`src/rtl/mult16_rr_scheduler_pkg.sv`:
```
// mult16_rr_scheduler_pkg: shared widths and defaults for the shared-multiplier scheduler
package mult16_rr_scheduler_pkg;
    localparam int MULT_W      = 16;
    localparam int PROD_W      = 32;
    localparam int DEF_NUM_REQ = 4;
    typedef logic [MULT_W-1:0] opnd_t;
    typedef logic [PROD_W-1:0] prod_t;
endpackage

```
`src/rtl/mult16_rr_scheduler_arb.sv`:
```
// rr_arbiter: round-robin grant starting at rr_ptr, pointer moves past each winner
module rr_arbiter #(
    parameter int NUM_REQ = 4,
    parameter int ID_W    = $clog2(NUM_REQ)
) (
    input  logic               clk,
    input  logic               rst_n,
    input  logic [NUM_REQ-1:0] req_valid,
    input  logic               take,
    output logic [ID_W-1:0]    gnt_id,
    output logic               gnt_any
);
    logic [ID_W-1:0] rr_ptr;
    // scan downwards so the slot closest to rr_ptr wins last
    always_comb begin
        gnt_id  = '0;
        gnt_any = 1'b0;
        for (int k = NUM_REQ-1; k >= 0; k--) begin
            if (req_valid[(int'(rr_ptr) + k) % NUM_REQ]) begin
                gnt_id  = ID_W'((int'(rr_ptr) + k) % NUM_REQ);
                gnt_any = 1'b1;
            end
        end
    end
    always_ff @(posedge clk or negedge rst_n) begin
        if (!rst_n) rr_ptr <= '0;
        else if (take) rr_ptr <= (gnt_id == ID_W'(NUM_REQ-1)) ? '0 : gnt_id + 1'b1;
    end
endmodule

```
`src/rtl/multiplier_16bits_version0.sv`:
```
// multiplier_16bits_version0: combinational unsigned 16x16->32 multiplier
module multiplier_16bits_version0
    import mult16_rr_scheduler_pkg::*;
(
    output logic [PROD_W-1:0] product,
    input  logic [MULT_W-1:0] A,
    input  logic [MULT_W-1:0] B
);
    assign product = PROD_W'(A) * PROD_W'(B);
endmodule

```
`src/rtl/mult16_rr_scheduler.sv`:
```
// mult16_rr_scheduler: round-robin sharing of one multiplier with a two-stage backpressured pipe
module mult16_rr_scheduler
    import mult16_rr_scheduler_pkg::*;
#(
    parameter int NUM_REQ = DEF_NUM_REQ,
    parameter int ID_W    = $clog2(NUM_REQ)
) (
    input  logic                      clk,
    input  logic                      rst_n,
    input  logic [NUM_REQ-1:0]        req_valid,
    output logic [NUM_REQ-1:0]        req_ready,
    input  logic [MULT_W*NUM_REQ-1:0] req_a,
    input  logic [MULT_W*NUM_REQ-1:0] req_b,
    output logic                      rsp_valid,
    input  logic                      rsp_ready,
    output logic [ID_W-1:0]           rsp_id,
    output logic [PROD_W-1:0]         rsp_product,
    output logic                      busy,
    output logic [15:0]               op_count
);
    logic            s1_valid, adv2, acc1, hs, gnt_any;
    opnd_t           s1_a, s1_b;
    prod_t           prod;
    logic [ID_W-1:0] s1_id, gnt_id;
    assign adv2      = !rsp_valid || rsp_ready;
    assign acc1      = !s1_valid || adv2;
    // rst_n gates the handshake so nothing is offered while held in reset
    assign hs        = acc1 && gnt_any && rst_n;
    assign req_ready = hs ? NUM_REQ'(1) << gnt_id : '0;
    assign busy      = s1_valid | rsp_valid;
    rr_arbiter #(.NUM_REQ(NUM_REQ), .ID_W(ID_W)) u_arb (
        .clk(clk), .rst_n(rst_n), .req_valid(req_valid), .take(hs), .gnt_id(gnt_id), .gnt_any(gnt_any)
    );
    multiplier_16bits_version0 u_mul (.product(prod), .A(s1_a), .B(s1_b));
    always_ff @(posedge clk or negedge rst_n) begin
        if (!rst_n) begin
            s1_valid <= 1'b0;
            s1_a     <= '0;
            s1_b     <= '0;
            s1_id    <= '0;
        end else if (acc1) begin
            s1_valid <= hs;
            if (hs) begin
                s1_a  <= req_a[MULT_W*int'(gnt_id) +: MULT_W];
                s1_b  <= req_b[MULT_W*int'(gnt_id) +: MULT_W];
                s1_id <= gnt_id;
            end
        end
    end
    always_ff @(posedge clk or negedge rst_n) begin
        if (!rst_n) begin
            rsp_valid   <= 1'b0;
            rsp_id      <= '0;
            rsp_product <= '0;
            op_count    <= '0;
        end else begin
            if (adv2) begin
                rsp_valid <= s1_valid;
                if (s1_valid) begin
                    rsp_product <= prod;
                    rsp_id      <= s1_id;
                end
            end
            if (rsp_valid && rsp_ready) op_count <= op_count + 16'd1;
        end
    end
endmodule
```
`config.mk`:
```
export PLATFORM = ihp-sg13g2
export DESIGN_NAME = mult16_rr_scheduler
export DESIGN_NICKNAME = d
export VERILOG_FILES = /design/src/rtl/mult16_rr_scheduler_pkg.sv /design/src/rtl/mult16_rr_scheduler_arb.sv /design/src/rtl/multiplier_16bits_version0.sv /design/src/rtl/mult16_rr_scheduler.sv
export SDC_FILE = /design/constraint.sdc
export NUM_CORES = 1
export LEC_CHECK = 0
export ABC_AREA = 0
export BUFFER_PORTS_ARGS = -buffer_cell sg13g2_buf_1
export CAP_MARGIN = 25
export CORE_ASPECT_RATIO = 0.75
export CORE_MARGIN = 17
export CORE_UTILIZATION = 40
export CTS_BUF_LIST = sg13g2_buf_2
export CTS_CLUSTER_SIZE = 6
export DETAILED_ROUTE_END_ITERATION = 10
export HOLD_SLACK_MARGIN = 0.03
export PLACE_DENSITY = 0.68
export SYNTH_ARGS = -nofsm -noshare
export SYNTH_HDL_FRONTEND = slang
export SYNTH_SLANG_ARGS = --single-unit
```
`constraint.sdc`:
```
create_clock -name clk -period 5.2 [get_ports clk]
set_input_delay 0 -clock clk [delete_from_list [all_inputs] [get_ports clk]]
set_output_delay 0 -clock clk [all_outputs]
set_load 0.1 [all_outputs]
```
==> metrics.cfg, run 1 <==
[yosys]
synth_area_leaders = xnor2_1, dfrbpq_1, nand2_1
ys_warn_count = 1
yosys_register_bits = 88
mappedNetlistArea_um2 = 30000
synthTopCellsByCount = nand2_1, xnor2_1, o21ai_1
avgSynthCellArea_um2 = 11.9
synth_ff_type = dfrbpq_1
synth_top_area_share_pct = 16.6
yosysUniqueCellTypes = 36
synth-seq-area-share_pct = 14.4
synth_nets = 2649
yosysTopAreaCell = xnor2_1
synthCells = 2514
synth_most_common_cell = nand2_1

[timing]
fin_crit_sh_pct = 94.5
period_needed_ns = 4.91
slew_headroom_pct = 77.2
fmax_ghz = 0.203
hold_viol = 0
tightest_slew_ns = 0.572
slew_viol_final = 0
fin_skew_ns = 0.0424
tns_ns = 0
drv_fanout = 1
finalSetupViolCount = 0

[finish]
final_nets = 2910
syn_to_final_growth_pct = 7.68
diodes = 0
fin_cells = 2781
fillers = 4643
drive_above_1_share_pct = 2.52

[global_routing]
grt_overflow_total = 0
grt_max_degree = 17
grt_use_metal2_pct = 20.2
top_usage_layer = Metal2
antenna_found_initial = 1
use_metal3_pct = 16.9
grt_usage_pct = 9.26
use_metal4_pct = 0.246
grt_pass1_wl_mm = 108
grt_pass1_vias = 17300

[setup_path]
crit_slowest_cell = a221oi_1
path_max_fanout = 8
cp.arrival_ns = 5.16
slowest_delay_ns = 0.27
crit_buf_inv = 6
path_class = reg2reg
path_delay_family = compound AO/OA/AOI/OAI gates
required_ns = 5.44
endpoint_kind = flip-flop
cp-start-kind = flip-flop

[floorplan]
start_util_pct = 40.5
dieArea_um2 = 94900
core_um2 = 74000
tap_cells = 0
rows = 62
die_x_um = 350
die_h_um = 271
io_pins = 191

[route]
avgRoutedWirePerCell_um = 25.2
vias_per_cell = 6.37
drc_errors = 0
ant_nets = 0
dr.pass1.iters = 5
drt-total-wl_mm = 70.0
vias = 17700
dr.first_iter.drc_count = 1127

[run]
max-cap-violations = 0

[clock_network]
cts_made_buffers = 17
cts-root-buf = buf_2
clock-sinks = 88
cts_tree = done
cts.path.max_buffers = 2
clk_latency_ns = 0.40
clkTransAtPathRegs_ns = 0.10
h-tree-depth = 4

[place]
placed_cells = 2637
dp_hpwl_mm = 56.7
port_buffers = 190
place.gp.congestion = 0.628

[run_status]
status = finished with violations
violations = fanout limit

[hold_path]
hp-class = in2reg

-- repair_timing --
item | CTS | global route
endpoints found under the hold margin | 43 | 2
resized for setup | 0 | 14
endpoints found under the setup margin | 0 | 6
setup buffers | 0 | 48
hold buffers | 67 | 4
-- placed cells by master, fill, tap and decap left out, types with 7 or more instances in the layout --
cell type	synthesis	final
dlygate4sd3_1	0	71
nand2_1	417	415
mux4_1	32	32
or2_1	67	67
and2_1	76	76
nor4_1	9	9
xnor2_1	343	343
nor3_1	42	39
and4_1	7	7
dfrbpq_1	88	87
nand4_1	64	64
buf_2	47	49
a21o_1	56	56
a221oi_1	39	39
or3_1	17	17
nor2_1	146	146
a22oi_1	50	50
inv_1	68	76
nor2b_1	27	27
mux2_1	57	57
buf_1	164	381
xor2_1	127	127
and3_1	18	18
nand3b_1	15	15
nand3_1	64	64
a21oi_1	127	125
nand2b_1	50	50
o21ai_1	247	247
-- flip-flops by register name (all words and copies together) (netlist names), 2 cells and up --
signal        count
rsp_id            2
s1_a             16
op_count         16
s1_id             2
s1_b             16
u_arb.rr_ptr      2
rsp_product      32
-- worst reg2reg max path: cells and delay by family (launching register included) --
| family | cells | stage delay (ns) |
|---|---|---|
| buffers and inverters | 6 | 0.87 |
| DFF | 1 | 0.26 |
| AOI/OAI and AO/OA | 13 | 2.00 |
| xor gates and xnor gates | 5 | 0.89 |
| and+or+nand+nor | 5 | 0.77 |
-- cell type report --
| cell class | count | area (µm²) | share of cell area (%) |
|---|---|---|---|
| inverter | 68 | 370 | 1.15 |
| clock inverter | 8 | 43.5 | 0.135 |
| sequential | 88 | 4310 | 13.4 |
| timing repair buffer | 488 | 4280 | 13.3 |
| clock buffer | 17 | 154 | 0.478 |
| multi-input combinational | 2112 | 23100 | 71.6 |
-- metrics by stage --
stage | hold slack (ns) | area (µm²) | worst slack [ns] | util, %
CTS | 0.0313 | 31800 | 0.116 | 42.9
finish | 0.0983 | 32300 | 0.286 | 43.6
global route | 0.0370 | 32300 | -0.0711 | 43.6
detailed placement | 0.238 | 30500 | 0.149 | 41.2
floorplan | 0.0970 | 30000 | 1.29 | -
global placement | 0.227 | 30500 | 0.327 | 41.2
-- cells by family after synthesis --
| kind of cell | synth area share (%) |
|---|---|
| AOI/OAI and AO/OA | 17.6 |
| buffers and inverters | 8.64 |
| DFF | 14.4 |
| and+or+nand+nor | 29.1 |
| xor gates and xnor gates | 22.8 |
| muxes | 7.52 |
-- layer usage --
metal,part of all wire (%),wire [µm]
Metal4,4.1,2840
Metal5,0.084,59
Metal3,49,34500
Metal2,47,32600
-- final timing paths --
kind / to / slack, ns / startpoint / depth (start not counted)
worst max-delay path: rsp_product[29] / 0.29 / s1_b[6] / 29
worst min-delay path: s1_id[1] / 0.1 / req_valid[1] / 4
worst max register to register: rsp_product[29] / 0.29 / s1_b[6] / 29
worst min register to register: rsp_product[18] / 0.29 / rsp_product[18] / 2
max in group asynchronous: rsp_product[11] / 3.89 / rst_n / 6
min in group asynchronous: rsp_product[28] / 0.28 / rst_n / 2
Power of run 1 is not shown: default switching activity piles up to over one toggle a cycle in this logic, so the estimate is an artifact.
==> run 2: changes to the inputs <==
--- a/config.mk
+++ b/config.mk
@@ -11,7 +11,7 @@
 export CORE_ASPECT_RATIO = 0.75
 export CORE_MARGIN = 17
 export CORE_UTILIZATION = 40
-export CTS_BUF_LIST = sg13g2_buf_2
+export CTS_BUF_LIST = sg13g2_buf_4 sg13g2_buf_8 sg13g2_buf_16
 export CTS_CLUSTER_SIZE = 6
 export DETAILED_ROUTE_END_ITERATION = 10
 export HOLD_SLACK_MARGIN = 0.03
==> metrics.cfg, run 2 (synthesized netlist as in run 1, its figures left out) <==
[timing]
tns_ns = 0
fin_crit_sh_pct = 93.0
fmax_ghz = 0.207
finalSetupViolCount = 0
drv_fanout = 1
period_needed_ns = 4.84
slew_headroom_pct = 77.2
fin_skew_ns = 0.00708
tightest_slew_ns = 0.572
hold_viol = 0
slew_viol_final = 0

[route]
avgRoutedWirePerCell_um = 24.9
drc_errors = 0
ant_nets = 0
drt-total-wl_mm = 67.5
dr.first_iter.drc_count = 951
vias = 17400
dr.pass1.iters = 5
vias_per_cell = 6.41

[setup_path]
r2r_start = s1_b[6]
critPathLaunch = s1_b[6]
path_max_fanout = 8
cpMostUsedCell = buf_1
required_ns = 5.27
endpoint_kind = flip-flop
cp-start-kind = flip-flop
crit_slowest_cell = dfrbpq_1
path_class = reg2reg
slowest_delay_ns = 0.23
cp.arrival_ns = 4.91

[global_routing]
grt_overflow_total = 0
grt_usage_pct = 9.00
grt_pass1_vias = 16900
grt_pass1_wl_mm = 105
grt_max_degree = 17
antenna_found_initial = 0

[finish]
drive_above_1_share_pct = 2.51
final_nets = 2838
final_common_cell = nand2_1
diodes = 0
final_cell_mix = nand2_1, buf_1, xnor2_1
top_register = rsp_product
syn_to_final_growth_pct = 5.86
largest_reg_flops = 32

[run_status]
status = finished with violations
violations = fanout limit

[floorplan]
die_x_um = 350
core_um2 = 74000
die_h_um = 271
start_util_pct = 40.5
dieArea_um2 = 94900
io_pins = 191
rows = 62
tap_cells = 0

[clock_network]
cts.path.max_buffers = 2
clk_latency_ns = 0.22
clkTransAtPathRegs_ns = 0.03
cts_tree = done
cts_made_buffers = 17
clock-sinks = 88
h-tree-depth = 4
cts-root-buf = buf_16

[place]
port_buffers = 190
dp_hpwl_mm = 56.7
place.gp.congestion = 0.628

[run]
max-cap-violations = 0

[hold_path]
hp-class = in2async

-- run 2: cell count changes in the layout (fill, tap and decap cells not counted), sizes merged --
| cell | before | now |
|---|---|---|
| buf | 434 | 432 |
| dlygate4sd3 | 71 | 1 |
-- run 2: final timing paths --
path | end | slack [ns] | cells past startpoint
max reg2reg | rsp_product[31] | 0.36 | 31
min reg2reg | op_count[15] | 0.28 | 1
max | rsp_product[31] | 0.36 | 31
min in group clk | s1_valid | 0.12 | 3
min | rsp_product[28] | 0.12 | 1
max in group asynchronous | rsp_product[11] | 4.11 | 5
-- run 2: critical path: cells and delay by family (launching register included) --
family | cells | cell delay [ns]
AO/OA/AOI/OAI | 13 | 1.77
XOR/XNOR | 6 | 1.10
buffers and inverters | 7 | 1.00
flip-flops | 1 | 0.23
AND/OR/NAND/NOR | 5 | 0.57
-- run 2: area by class of cell --
type | instances | area [µm²]
Clock buffer | 17 | 771
Clock inverter | 8 | 43.5
Fill cell | 4642 | 42300
Inverter | 68 | 370
Multi-Input combinational cell | 2112 | 23100
Sequential cell | 88 | 4310
Timing Repair Buffer | 416 | 3130
-- run 2: repair_timing --
item	4_1_cts	5_1_grt
setup buffers	0	46
hold buffers	1	0
resized for setup	0	10
hold endpoints to repair	4	0
endpoints found under the setup margin	0	6
-- run 2: stage by stage --
step / area [µm²] / hold slack, ns / setup WS (ns) / instances / utilization (%)
floorplan: 30000 / 0.0970 / 1.29 / 2514 / -
global placement: 30500 / 0.227 / 0.327 / 2637 / 41.2
detailed placement: 30500 / 0.238 / 0.149 / 2637 / 41.2
CTS: 31300 / 0.0696 / 0.153 / 2663 / 42.3
global route: 31700 / 0.102 / -0.0200 / 2709 / 42.9
finish: 31700 / 0.117 / 0.364 / 2709 / 42.9
-- run 2: metal layers --
layer / wire [µm] / track usage, %
Metal2: 30200 / 19.2
Metal3: 34200 / 16.8
Metal4: 3020 / 0.228
Metal5: 128 / 0
Power of run 2 is left out for the same reason.
